<file path="src/rtl/transmission8_sched_if.sv">
// Bus bundle for the eight-channel serial transmit scheduler.
// master = requester side, slave = scheduler side.
interface transmission8_sched_if;
    logic [7:0]  req;
    logic [63:0] req_data;
    logic [7:0]  ack;
    logic        A;
    logic        B;
    logic        C;
    logic [7:0]  tx;
    logic        busy;

    modport master (
        output req, req_data,
        input  ack, A, B, C, tx, busy
    );

    modport slave (
        input  req, req_data,
        output ack, A, B, C, tx, busy
    );
endinterface

</file>
<file path="src/rtl/transmission8_sched.sv">
// Round-robin scheduler sharing one UART-style serializer over eight lines.
// Define TRANSMISSION8_SCHED_PARITY_EN to add an even-parity bit after data.
module transmission8_sched #(
    parameter int unsigned BIT_CYCLES = 4
) (
    input  logic clk,
    input  logic rst_n,
    transmission8_sched_if.slave bus
);

`ifdef TRANSMISSION8_SCHED_PARITY_EN
    typedef enum logic [2:0] {IDLE, START, DATA, PARITY, STOP} state_e;
`else
    typedef enum logic [2:0] {IDLE, START, DATA, STOP} state_e;
`endif

    localparam logic [7:0] CNT_MAX = 8'(BIT_CYCLES - 1);

    state_e      state_q, state_d;
    logic [7:0]  cnt_q, cnt_d;
    logic [2:0]  idx_q, idx_d;
    logic [7:0]  shreg_q, shreg_d;
    logic [2:0]  grant_q, grant_d;
    logic [2:0]  last_q, last_d;
    logic [7:0]  ack_q, ack_d;
`ifdef TRANSMISSION8_SCHED_PARITY_EN
    logic        par_q, par_d;
`endif

    logic        found;
    logic [2:0]  pick;
    logic [2:0]  cand;
    logic        bit_end;
    logic        line_bit;
    logic [7:0]  tx_c;
    logic [7:0]  cap_byte;

    // Search starts just after the last winner and wraps back onto it.
    always_comb begin
        found = 1'b0;
        pick  = last_q;
        cand  = last_q;
        for (int i = 1; i <= 8; i++) begin
            cand = last_q + 3'(i);
            if (!found && bus.req[cand]) begin
                found = 1'b1;
                pick  = cand;
            end
        end
    end

    assign cap_byte = bus.req_data[{pick, 3'b000} +: 8];
    assign bit_end  = (cnt_q == CNT_MAX);

    always_comb begin
        state_d = state_q;
        cnt_d   = bit_end ? 8'd0 : cnt_q + 8'd1;
        idx_d   = idx_q;
        shreg_d = shreg_q;
        grant_d = grant_q;
        last_d  = last_q;
        ack_d   = 8'd0;
`ifdef TRANSMISSION8_SCHED_PARITY_EN
        par_d   = par_q;
`endif
        unique case (state_q)
            IDLE: begin
                cnt_d = 8'd0;
                idx_d = 3'd0;
                if (found) begin
                    state_d = START;
                    shreg_d = cap_byte;
                    grant_d = pick;
                    last_d  = pick;
                    ack_d   = 8'd1 << pick;
`ifdef TRANSMISSION8_SCHED_PARITY_EN
                    par_d   = ^cap_byte;
`endif
                end
            end
            START: begin
                if (bit_end) state_d = DATA;
            end
            DATA: begin
                if (bit_end) begin
                    shreg_d = shreg_q >> 1;
                    idx_d   = idx_q + 3'd1;
                    if (idx_q == 3'd7) begin
`ifdef TRANSMISSION8_SCHED_PARITY_EN
                        state_d = PARITY;
`else
                        state_d = STOP;
`endif
                    end
                end
            end
`ifdef TRANSMISSION8_SCHED_PARITY_EN
            PARITY: begin
                if (bit_end) state_d = STOP;
            end
`endif
            STOP: begin
                if (bit_end) state_d = IDLE;
            end
            default: state_d = IDLE;
        endcase
    end

    always_ff @(posedge clk or negedge rst_n) begin
        if (!rst_n) begin
            state_q <= IDLE;
            cnt_q   <= 8'd0;
            idx_q   <= 3'd0;
            shreg_q <= 8'd0;
            grant_q <= 3'd0;
            last_q  <= 3'd7;
            ack_q   <= 8'd0;
`ifdef TRANSMISSION8_SCHED_PARITY_EN
            par_q   <= 1'b0;
`endif
        end else begin
            state_q <= state_d;
            cnt_q   <= cnt_d;
            idx_q   <= idx_d;
            shreg_q <= shreg_d;
            grant_q <= grant_d;
            last_q  <= last_d;
            ack_q   <= ack_d;
`ifdef TRANSMISSION8_SCHED_PARITY_EN
            par_q   <= par_d;
`endif
        end
    end

    always_comb begin
        line_bit = 1'b1;
        unique case (state_q)
            START:   line_bit = 1'b0;
            DATA:    line_bit = shreg_q[0];
`ifdef TRANSMISSION8_SCHED_PARITY_EN
            PARITY:  line_bit = par_q;
`endif
            default: line_bit = 1'b1;
        endcase
        tx_c          = 8'hFF;
        tx_c[grant_q] = line_bit;
    end

    assign bus.tx   = tx_c;
    assign bus.ack  = ack_q;
    assign bus.busy = (state_q != IDLE);
    assign bus.A    = grant_q[2];
    assign bus.B    = grant_q[1];
    assign bus.C    = grant_q[0];

endmodule

</file>
<file path="src/flat_wrapper.sv">
// flat-port wrapper written by rule: the top's interface ports become plain ports
module transmission8_sched_flat 
#(
    parameter int unsigned BIT_CYCLES = 4
)
  (clk, rst_n, bus_req, bus_req_data, bus_ack, bus_A, bus_B, bus_C, bus_tx, bus_busy);
  transmission8_sched_if bus_i ();
  input  logic clk;
  input  logic rst_n;
  input wire logic [$bits(bus_i.req)-1:0] bus_req;
  input wire logic [$bits(bus_i.req_data)-1:0] bus_req_data;
  output wire logic [$bits(bus_i.ack)-1:0] bus_ack;
  output wire logic [$bits(bus_i.A)-1:0] bus_A;
  output wire logic [$bits(bus_i.B)-1:0] bus_B;
  output wire logic [$bits(bus_i.C)-1:0] bus_C;
  output wire logic [$bits(bus_i.tx)-1:0] bus_tx;
  output wire logic [$bits(bus_i.busy)-1:0] bus_busy;
  assign bus_i.req = bus_req;
  assign bus_i.req_data = bus_req_data;
  assign bus_ack = bus_i.ack;
  assign bus_A = bus_i.A;
  assign bus_B = bus_i.B;
  assign bus_C = bus_i.C;
  assign bus_tx = bus_i.tx;
  assign bus_busy = bus_i.busy;
  transmission8_sched #(.BIT_CYCLES(BIT_CYCLES)) u_core (.clk(clk), .rst_n(rst_n), .bus(bus_i));
endmodule
</file>
<file path="config.mk">
export PLATFORM = ihp-sg13g2
export DESIGN_NAME = transmission8_sched_flat
export DESIGN_NICKNAME = d
export VERILOG_FILES = /design/src/rtl/transmission8_sched_if.sv /design/src/rtl/transmission8_sched.sv /design/src/flat_wrapper.sv
export SDC_FILE = /design/constraint.sdc
export NUM_CORES = 1
export LEC_CHECK = 0
export ABC_AREA = 1
export BUFFER_PORTS_ARGS = -buffer_cell sg13g2_buf_2
export CAP_MARGIN = 20
export CELL_PAD_IN_SITES_DETAIL_PLACEMENT = 1
export CELL_PAD_IN_SITES_GLOBAL_PLACEMENT = 1
export CORE_MARGIN = 24
export CORE_UTILIZATION = 42
export DETAILED_ROUTE_END_ITERATION = 6
export GPL_ROUTABILITY_DRIVEN = 0
export GPL_TIMING_DRIVEN = 0
export PLACE_DENSITY = 0.86
export REMOVE_ABC_BUFFERS = 1
export SLEW_MARGIN = 10
export SYNTH_ARGS = -nofsm -noshare
export SYNTH_HDL_FRONTEND = slang
export SYNTH_SLANG_ARGS = --single-unit
</file>
<file path="constraint.sdc">
create_clock -name clk -period 3.8 [get_ports clk]
set_input_delay 0 -clock clk [delete_from_list [all_inputs] [get_ports clk]]
set_output_delay 0 -clock clk [all_outputs]
set_load 0.05 [all_outputs]
</file>
; Word level (Yosys, flattened, before mapping)
; Index checks and enable logic that the tools add are counted.
[classes]
n_addsub = 9
n_lt_le_gt_ge = 10
n_eq_ne = 10
shifts = 2
mux = 50
bitwise = 2
reduce_logical = 22
[op_table]
columns = cell, n
row1 = $shiftx 64x7->8, 1
row2 = $mux 8, 6
row3 = $mux 3, 14
row4 = $lt 3x4->1 const B, 9
row5 = $bmux 1 s3, 8
row6 = $mux 1, 17
row7 = $pmux 8 s2, 1
row8 = $add 3x3->3 const B, 4
row9 = $pmux 3 s4, 1
row10 = $ne 2x1->1 const B, 5
row11 = $add 8x1->8 const B, 1
row12 = $eq 8x2->1 const B, 1
row13 = $logic_and 1x1->1, 8
row14 = $not 8->8, 1
row15 = $or 8x8->8, 1
row16 = $shl 1x3->8 const A, 1
row17 = $logic_not 1->1, 7
row18 = $add 3x1->3 const B, 2
row19 = $add 3x2->3 const B, 2
row20 = $eq 3x2->1 const B, 2
row21 = $pmux 3 s2, 1
row22 = $reduce_and 5->1, 1
row23 = $reduce_and 2->1, 2
row24 = $demux 1 s3, 1
row25 = 8 further kinds, 8
[totals]
register_bits = 36

; Depth between registers and ports, before layout
; Gate-level depths: netlist of run 1.
[depth]
ltp_word = 28
ltp_mapped = 24
depth_no_buf = 23

; Least setup slack after synthesis of run 1
; Ideal clock, no wire load.
[synth_path]
path_kind = reg2reg
from = register u_core.last_q[1]
to = register u_core.shreg_q[4]
setup_time_ps = 118
t_arrival_ps = 1791
slack_ps = 1891
path_stages_with_launch = 20
path_buffers = 3
cell_sequence = dfrbpq_1 -> buf_8 -> xor2_1 -> nand2_1 -> nand3_1 -> nand2_2 -> nor2_2 -> nand3_1 -> nor2_2 -> nand2_2 -> nand2_2 -> xnor2_1 -> buf_4 -> nor2_2 -> buf_8 -> nand2_2 -> nor2b_1 -> nand2_1 -> nand3_1 -> nand2_1
[synth_between]
elab_chain_cells = 28
word_cells_on_any_way = 58
cone_classes = add/sub (7) / eq/ne (1) / shift (1) / mux (34) / reduce/logical (15)
[synth_lines]
columns = item, line
row1 = start: declaration, transmission8_sched.sv:24  ; logic [2:0] last_q, last_d;
row2 = start signal: assignment, transmission8_sched.sv:127  ; last_q <= last_d;
row3 = $add 3x1->3, transmission8_sched.sv:44  ; cand = last_q + 3'(i);
row4 = $bmux 1 s3, transmission8_sched.sv:45  ; if (!found && bus.req[cand]) begin
row5 = $mux 1 (not written as such), transmission8_sched.sv:45
row6 = $mux 1, transmission8_sched.sv:45
row7 = $logic_not 1->1, transmission8_sched.sv:45
row8 = $logic_and 1x1->1, transmission8_sched.sv:45
row9 = $mux 1, transmission8_sched.sv:45
row10 = $logic_not 1->1, transmission8_sched.sv:45
row11 = [12 not listed], n/a
row12 = $logic_and 1x1->1, transmission8_sched.sv:45
row13 = $mux 1, transmission8_sched.sv:45
row14 = $logic_not 1->1, transmission8_sched.sv:45
row15 = $logic_and 1x1->1, transmission8_sched.sv:45
row16 = $mux 3, transmission8_sched.sv:45
row17 = $shiftx 64x7->8, transmission8_sched.sv:52  ; assign cap_byte = bus.req_data[{pick, 3'b000} +: 8];
row18 = $mux 8, transmission8_sched.sv:70  ; if (found) begin
row19 = $pmux 8 s2, transmission8_sched.sv:66  ; unique case (state_q)
row20 = end signal: assignment, transmission8_sched.sv:125  ; shreg_q <= shreg_d;
row21 = end: declaration, transmission8_sched.sv:22  ; logic [7:0] shreg_q, shreg_d;
; Several ways; a longest one is shown, not always the timed one. The select of a mux whose other input is x is not followed.
; A chain may end at the register's enable or synchronous reset.

; Worst setup path in the final report of run 1
[layout_path]
from = register u_core.last_q[0]
to = register u_core.shreg_q[1]
; The elaborated chain is that of the path after synthesis.

==> impl_metrics.json, run 1 <==
{
  "drv_fanout": 0,
  "ant_nets": 0,
  "drive_gt1_share_pct": 20.7,
  "relSlewSlack_pct": 86.3,
  "vias_per_cell": 5.58,
  "synth_cell_types": 25,
  "dp_hpwl_um": 12300,
  "hold_slack_ns": 0.0774,
  "taps": 0,
  "status": "finished clean",
  "wl_um": 14600,
  "cpMostUsedCell": "nand2_1",
  "hp-class": "primary input to flop",
  "die_height_um": 159,
  "drtPass1Iterations": 4,
  "cts-root-buf": "buf_4",
  "max_freq_mhz": 315,
  "core_area_mm2": 0.0117,
  "final.setup_skew_ns": 0.00581,
  "worst_pin_slew_ns": 0.344,
  "ys_warn_count": 1,
  "postCtsSetupRepairBufs": 0,
  "crit_slowest_cell": "buf_1",
  "synth.most_common_cell": "nand2_1",
  "slew_violations": 0,
  "nets": 647,
  "period_share_pct": 83.6,
  "netlist_area_mm2": 0.00521,
  "wl_metal4_um": 254,
  "rsz0062_at_grt": "false",
  "hold_buffers": 0,
  "netlist.top_cell.by_area": "dfrbpq_1",
  "grt_pass1_vias": 3418,
  "tritoncts": "built",
  "cts_buffer_depth": 2,
  "htree_levels": 3,
  "yosys-top-cells-count": "141 x nand2_1, 52 x nor2_1, 49 x nand3_1",
  "finalSetupTns_ns": 0,
  "grt_start_max_net_pins": 9,
  "die_area_mm2": 0.0254,
  "chipWidth_um": 159,
  "wl_metal3_um": 7540,
  "setup_viol": 0,
  "fin_crit_ns": 3.18,
  "vias": 3213,
  "cts_inserted_buffers": 9,
  "ioPinCount": 94,
  "synth.area.top_cells": "dfrbpq_1 33%, nand2_1 20%, nand3_1 8.5%",
  "slowest_delay_ns": 0.23,
  "drc": 0,
  "num_rows": 28,
  "clk_pin_slew_ns": 0.04,
  "ctsResizeCount": 0,
  "grt_antenna_before_repair": 0,
  "syn_to_final_growth_pct": 19.1,
  "synth_cells": 456,
  "antennaDiodeCount": 0,
  "initial_utilization_pct": 44.4,
  "port_buffers": 93,
  "drv_cap": 0,
  "ys_seq_area_share_pct": 32.9,
  "hold_viol_final": 0,
  "synth_flop_cell": "dfrbpq_1",
  "drtIter0Drc": 156,
  "yosys.area.top_type_share_pct": 32.9,
  "path_max_fanout": 8,
  "cp_data_required_time_ns": 3.91,
  "arrival_ns": 3.28,
  "grt_overflow_total": 0,
  "clock_latency_ns": 0.22,
  "top_layer_used": "Metal4",
  "cts_num_sinks": 35,
  "wl_per_cell_um": 25.3,
  "cp-end-kind": "flop",
  "critPathLaunchType": "flop",
  "grt_pass1_wl_um": 22800,
  "wl_metal2_um": 6810,
  "critical_path_class": "flop to flop",
  "synth.avg_cell_area_um2": 11.4,
  "track_usage_pct": 7.83,
  "ys_ff_latch": 35
}
[metal layers]
| metal | global-route usage [%] | vias to the layer above |
|---|---|---|
| Metal5 | 0 | - |
| Metal4 | 0 | 0 |
| Metal3 | 14.1 | 43 |
| Metal2 | 17.5 | 1457 |
| Metal1 | - | 1713 |
[stage by stage]
| step | worst slack [ns] | area (µm²) | cells | util, % |
|---|---|---|---|---|
| after floorplan | 1.57 | 5000 | 441 | - |
| after global placement | 0.723 | 5840 | 534 | 49.8 |
| after detailed placement | 0.643 | 6040 | 562 | 51.5 |
| after CTS | 0.628 | 6200 | 576 | 52.8 |
| after global routing | 0.183 | 6200 | 576 | 52.8 |
| final | 0.623 | 6200 | 576 | 52.8 |
[cell usage in the layout, fill, tap and decap left out, drive strengths merged, types with 4 or more instances in the layout]
| cell | synthesis | routed |
|---|---|---|
| nand2 | 150 | 150 |
| nand2b | 4 | 4 |
| nand3 | 49 | 49 |
| nor2 | 57 | 57 |
| buf | 15 | 130 |
| o21ai | 16 | 16 |
| nor2b | 26 | 26 |
| a21oi | 34 | 34 |
| xnor2 | 6 | 6 |
| inv | 42 | 47 |
| dfrbpq | 35 | 35 |
| nor3 | 11 | 11 |
[critical path: cells and delay by family, from the launching register on]
kind / cells / cell delay [ns]
DFF: 1 / 0.21
AOI/OAI and AO/OA: 1 / 0.06
buffers and inverters: 7 / 1.21
and+or+nand+nor: 18 / 1.57
[logic make-up (layout without fill, tap and decap cells)]
logic type	Yosys count	in the layout	share of synthesized area (%)
xor+xnor	9	9	2.51
simple gates	303	303	46.8
buf+inv	57	177	8.50
flops	35	35	32.9
compound gates	52	52	9.30
[area by class of cell]
type                            count  area [µm²]
Clock inverter                      5        27.2
Clock buffer                        9         131
Timing Repair Buffer              121        1050
Sequential cell                    35        1710
Multi-Input combinational cell    364        3050
Inverter                           42         232
Fill cell                         929        5530
[state kept, by name, indices dropped and copies added (netlist names)]
register        cells
u_core.grant_q      3
u_core.idx_q        3
u_core.shreg_q      8
u_core.state_q      2
u_core.cnt_q        8
u_core.bus.ack      8
u_core.last_q       3
[final timing paths]
path,slack [ns],endpoint,startpoint,cells past startpoint
setup reg to reg,0.62,u_core.shreg_q[1]$_DFFE_PN0P_,u_core.last_q[0]$_DFFE_PN1P_,26
max in group asynchronous,3.31,u_core.bus.ack[4]$_DFF_PN0_,rst_n,3
setup / recovery,0.62,u_core.shreg_q[1]$_DFFE_PN0P_,u_core.last_q[0]$_DFFE_PN1P_,26
min in group asynchronous,0.16,u_core.grant_q[2]$_DFFE_PN0P_,rst_n,2
hold / removal,0.08,u_core.shreg_q[4]$_DFFE_PN0P_,bus_req_data[36],5
hold reg to reg,0.28,u_core.cnt_q[0]$_DFF_PN0_,u_core.cnt_q[0]$_DFF_PN0_,1
Power of run 1 is left out: the tool's default activity adds up to more than one toggle a clock period on the data nets, which glitch-free logic cannot reach.
==> run 2, diff against run 1 <==
--- a/config.mk
+++ b/config.mk
@@ -11,11 +11,11 @@
 export CELL_PAD_IN_SITES_DETAIL_PLACEMENT = 1
 export CELL_PAD_IN_SITES_GLOBAL_PLACEMENT = 1
 export CORE_MARGIN = 24
-export CORE_UTILIZATION = 42
+export CORE_UTILIZATION = 35
 export DETAILED_ROUTE_END_ITERATION = 6
 export GPL_ROUTABILITY_DRIVEN = 0
 export GPL_TIMING_DRIVEN = 0
-export PLACE_DENSITY = 0.86
+export PLACE_DENSITY = 0.77
 export REMOVE_ABC_BUFFERS = 1
 export SLEW_MARGIN = 10
 export SYNTH_ARGS = -nofsm -noshare
==> constraint.sdc (replaced) <==
create_clock -name clk -period 2.7 [get_ports clk]
set_input_delay 0 -clock clk [delete_from_list [all_inputs] [get_ports clk]]
set_output_delay 0 -clock clk [all_outputs]
set_load 0.05 [all_outputs]
==> impl_metrics.json, run 2 (synthesis results as in run 1) <==
{
  "path_max_fanout": 8,
  "period_share_pct": 93.9,
  "final_common_cell": "nand2_1",
  "layout_common_cells": "139 x nand2_1, 101 x buf_2, 52 x nor2_1, 49 x nand3_1, 46 x buf_1",
  "drive_gt1_share_pct": 23.4,
  "grt_overflow_total": 0,
  "crit_slowest_cell": "dfrbpq_2",
  "num_rows": 31,
  "wl_metal4_um": 204,
  "cp_data_required_time_ns": 2.80,
  "core_area_mm2": 0.0143,
  "clk_pin_slew_ns": 0.04,
  "nets": 683,
  "ioPinCount": 94,
  "ant_nets": 0,
  "wl_metal3_um": 7680,
  "hp-class": "primary input to flop",
  "chipWidth_um": 170,
  "drv_fanout": 0,
  "wl_metal2_um": 8210,
  "slowest_delay_ns": 0.20,
  "syn_to_final_growth_pct": 27.4,
  "die_area_mm2": 0.0289,
  "initial_utilization_pct": 36.4,
  "slew_violations": 0,
  "port_buffers": 93,
  "hold_viol_final": 0,
  "critical_path_class": "flop to flop",
  "vias": 3389,
  "tritoncts": "built",
  "taps": 0,
  "cp-end-kind": "flop",
  "status": "finished clean",
  "antennaDiodeCount": 0,
  "track_usage_pct": 7.41,
  "drtIter0Drc": 196,
  "wl_per_cell_um": 26.3,
  "hold_slack_ns": 0.0839,
  "cts-root-buf": "buf_4",
  "cts_buffer_depth": 2,
  "drv_cap": 0,
  "cpMostUsedCell": "buf_1",
  "top_layer_used": "Metal4",
  "grt_start_max_net_pins": 9,
  "final.setup_skew_ns": 0.00702,
  "worst_pin_slew_ns": 0.295,
  "die_height_um": 170,
  "relSlewSlack_pct": 88.2,
  "grt_pass1_vias": 3618,
  "place_ws_ns": -0.605,
  "grt_antenna_before_repair": 0,
  "arrival_ns": 2.64,
  "htree_levels": 3,
  "clock_latency_ns": 0.22,
  "fin_crit_ns": 2.54,
  "drc": 0,
  "wl_um": 16100,
  "critPathLaunchType": "flop",
  "dp_hpwl_um": 12900,
  "grt_pass1_wl_um": 24300,
  "cts_num_sinks": 35,
  "final_core_util_pct": 46.4,
  "vias_per_cell": 5.54,
  "drtPass1Iterations": 4,
  "layout_setup_ws_ns": 0.164,
  "max_freq_mhz": 394,
  "setup_viol": 0,
  "cts_inserted_buffers": 9
}
==> run 2: through the flow <==
stage / instances / TNS, ns / area (µm²)
2_1_floorplan: 441 / 0 / 5000
3_3_place_gp: 534 / -6.24 / 5840
3_5_place_dp: 562 / -5.30 / 6040
4_1_cts: 598 / 0 / 6410
5_1_grt: 612 / -0.394 / 6630
6_report: 612 / 0 / 6630
==> run 2: area by class of cell <==
type / instances / area [µm²]
timing repair buffer: 157 / 1460
clock buffer: 9 / 131
sequential: 35 / 1720
fill: 1148 / 7650
clock inverter: 5 / 27.2
multi-input combinational: 364 / 3060
inverter: 42 / 234
==> run 2: per-layer routing <==
layer / track usage, % / up-vias
Metal1: - / 1787
Metal2: 17.4 / 1556
Metal3: 12.6 / 46
Metal4: 0.141 / 0
Metal5: 0 / -
==> run 2: final timing paths <==
kind	from	endpoint	slack (ns)	depth (start not counted)
worst max-delay path	u_core.last_q[0]$_DFFE_PN1P_	u_core.shreg_q[7]$_DFFE_PN0P_	0.16	28
worst min-delay path	bus_req_data[0]	u_core.shreg_q[0]$_DFFE_PN0P_	0.08	5
worst max register to register	u_core.last_q[0]$_DFFE_PN1P_	u_core.shreg_q[7]$_DFFE_PN0P_	0.16	28
worst min register to register	u_core.cnt_q[0]$_DFF_PN0_	u_core.cnt_q[0]$_DFF_PN0_	0.27	1
max in group asynchronous	rst_n	u_core.bus.ack[2]$_DFF_PN0_	2.18	3
min in group asynchronous	rst_n	u_core.state_q[0]$_DFFE_PN0P_	0.13	2
==> run 2: what timing repair did <==
item                                    in CTS  in global routing
endpoints found under the setup margin      22                 22
hold buffers                                 0                  0
pin swaps                                    5                  8
hold endpoints to repair                     0                  0
gates resized for setup                     13                 21
setup buffers                               22                 15
==> run 2: worst max-delay path, delay by kind of cell (launching register included) <==
| family | cells | cell delay (ns) |
|---|---|---|
| flip-flops | 1 | 0.20 |
| buffers and inverters | 19 | 1.55 |
| XOR/XNOR | 1 | 0.11 |
| AND/OR/NAND/NOR | 8 | 0.54 |
Power of run 2 is left out for the same reason.
==> run 3, diff against run 2 <==
--- a/config.mk
+++ b/config.mk
@@ -8,7 +8,7 @@
 export ABC_AREA = 1
 export BUFFER_PORTS_ARGS = -buffer_cell sg13g2_buf_2
 export CAP_MARGIN = 20
-export CELL_PAD_IN_SITES_DETAIL_PLACEMENT = 1
+export CELL_PAD_IN_SITES_DETAIL_PLACEMENT = 0
 export CELL_PAD_IN_SITES_GLOBAL_PLACEMENT = 1
 export CORE_MARGIN = 24
 export CORE_UTILIZATION = 35
@@ -17,6 +17,7 @@
 export GPL_TIMING_DRIVEN = 0
 export PLACE_DENSITY = 0.77
 export REMOVE_ABC_BUFFERS = 1
+export SKIP_CTS_REPAIR_TIMING = 1
 export SLEW_MARGIN = 10
 export SYNTH_ARGS = -nofsm -noshare
 export SYNTH_HDL_FRONTEND = slang
==> constraint.sdc (replaced) <==
create_clock -name clk -period 2.7 [get_ports clk]
set_input_delay 0.135 -clock clk [delete_from_list [all_inputs] [get_ports clk]]
set_output_delay 0.135 -clock clk [all_outputs]
set_load 0.05 [all_outputs]
==> impl_metrics.json, run 3 (synthesis results as in run 1) <==
{
  "status": "finished clean",
  "ant_nets": 0,
  "clk_pin_slew_ns": 0.04,
  "cpMostUsedCell": "nand2_1",
  "grt_pass1_vias": 3303,
  "ioPinCount": 94,
  "slowest_delay_ns": 0.21,
  "relSlewSlack_pct": 89.1,
  "cts_buffer_depth": 2,
  "layout_setup_ws_ns": 0.221,
  "critical_path_buf_inv_count": 7,
  "chipWidth_um": 170,
  "wl_um": 13600,
  "crit_family": "simple AND/OR/NAND/NOR gates",
  "worst_pin_slew_ns": 0.273,
  "final_core_util_pct": 44.6,
  "nets": 659,
  "vias_per_cell": 5.41,
  "track_usage_pct": 6.54,
  "seqCellArea_mm2": 0.00172,
  "drive_gt1_share_pct": 23.1,
  "drv_cap": 0,
  "cp_data_required_time_ns": 2.80,
  "die_area_mm2": 0.0289,
  "hold_viol_final": 0,
  "cts_num_sinks": 35,
  "wl_metal3_um": 7210,
  "setup_viol": 0,
  "nFillCells": 963,
  "final.setup_skew_ns": 0.00506,
  "crit_cells": 24,
  "layout_common_cells": "140 x nand2_1, 102 x buf_2, 52 x nor2_1, 49 x nand3_1, 45 x inv_1",
  "vias": 3179,
  "grt_start_max_net_pins": 9,
  "wl_metal2_um": 6250,
  "cp-end-kind": "flop",
  "wl_per_cell_um": 23.2,
  "antennaDiodeCount": 0,
  "drv_fanout": 0,
  "crit_chain": "buf_8 > buf_2 > xor2_1 > buf_2 > nand2_1 > nand2_1 > nand2_1 > nand2_2 > nor2_2 > nand3_1 > buf_1 > nor2_1 > nor2_1 > nand2_1 > nand2_1 > nand2_2 > buf_4 > buf_2 > nand2_2 > inv_1 > a21oi_1 > nand2_1 > nand3_1 > nand2_1",
  "drtIter0Drc": 130,
  "port_buffers": 93,
  "path_max_fanout": 8,
  "r2r_cells": 24,
  "dp_hpwl_um": 11400,
  "crit_slowest_cell": "dfrbpq_2",
  "tritoncts": "built",
  "cts_inserted_buffers": 9,
  "taps": 0,
  "place_ws_ns": -0.472,
  "core_area_mm2": 0.0143,
  "grt_antenna_before_repair": 0,
  "max_freq_mhz": 403,
  "hp-class": "primary input to flop",
  "placed_cell_area_mm2": 0.00604,
  "multiInputGateArea_mm2": 0.00305,
  "num_rows": 31,
  "rsz0062_at_grt": "false",
  "whs_path_depth": 5,
  "final_common_cell": "nand2_1",
  "syn_to_final_growth_pct": 22.4,
  "fin_area_mm2": 0.00637,
  "period_share_pct": 91.8,
  "htree_levels": 3,
  "clock_latency_ns": 0.22,
  "fin_crit_ns": 2.48,
  "arrival_ns": 2.58,
  "cts-root-buf": "buf_4",
  "wl_metal4_um": 182,
  "die_height_um": 170,
  "initial_utilization_pct": 36.4,
  "hold_slack_ns": 0.213,
  "critPathLaunchType": "flop",
  "grt_overflow_total": 0,
  "drtPass1Iterations": 4,
  "critical_path_class": "flop to flop",
  "drc": 0,
  "slew_violations": 0,
  "grt_pass1_wl_um": 21400
}
==> run 3: layout make-up <==
type / instances / area share [%]
flip-flops and latches: 35 / 26.9
clock buffers: 9 / 2.05
clock inverters: 5 / 0.427
inverters: 42 / 3.64
multi-input cells: 364 / 47.9
repair buffers: 133 / 19.0
==> run 3: layer usage <==
metal / global-route usage, % / up-vias / part of all wire [%]
Metal5: 0 / - / 0
Metal4: 0 / 0 / 1.3
Metal3: 12.3 / 36 / 53
Metal2: 14.0 / 1409 / 46
Metal1: - / 1734 / -
==> run 3: path summary, 6_finish.rpt <==
check	startpoint	to	slack [ns]
max in group asynchronous	rst_n	u_core.state_q[1]$_DFFE_PN0P_	2.06
setup / recovery	u_core.last_q[0]$_DFFE_PN1P_	u_core.shreg_q[7]$_DFFE_PN0P_	0.22
setup reg to reg	u_core.last_q[0]$_DFFE_PN1P_	u_core.shreg_q[7]$_DFFE_PN0P_	0.22
hold / removal	bus_req_data[37]	u_core.shreg_q[5]$_DFFE_PN0P_	0.21
hold reg to reg	u_core.cnt_q[0]$_DFF_PN0_	u_core.cnt_q[0]$_DFF_PN0_	0.27
min in group asynchronous	rst_n	u_core.state_q[0]$_DFFE_PN0P_	0.25
==> run 3: metrics by stage <==
step | TNS (ns) | instances
after floorplan | 0 | 441
after global placement | -6.24 | 534
after detailed placement | -3.38 | 562
after CTS | -3.92 | 576
after global routing | 0 | 588
final | 0 | 588
==> run 3: worst min-delay path, cell delays in order <==
cell	delay, ns
buf_2	0.06
a21oi_1	0.07
nand2_1	0.05
nand3_1	0.05
nand2_1	0.04
Power of run 3 is left out for the same reason.
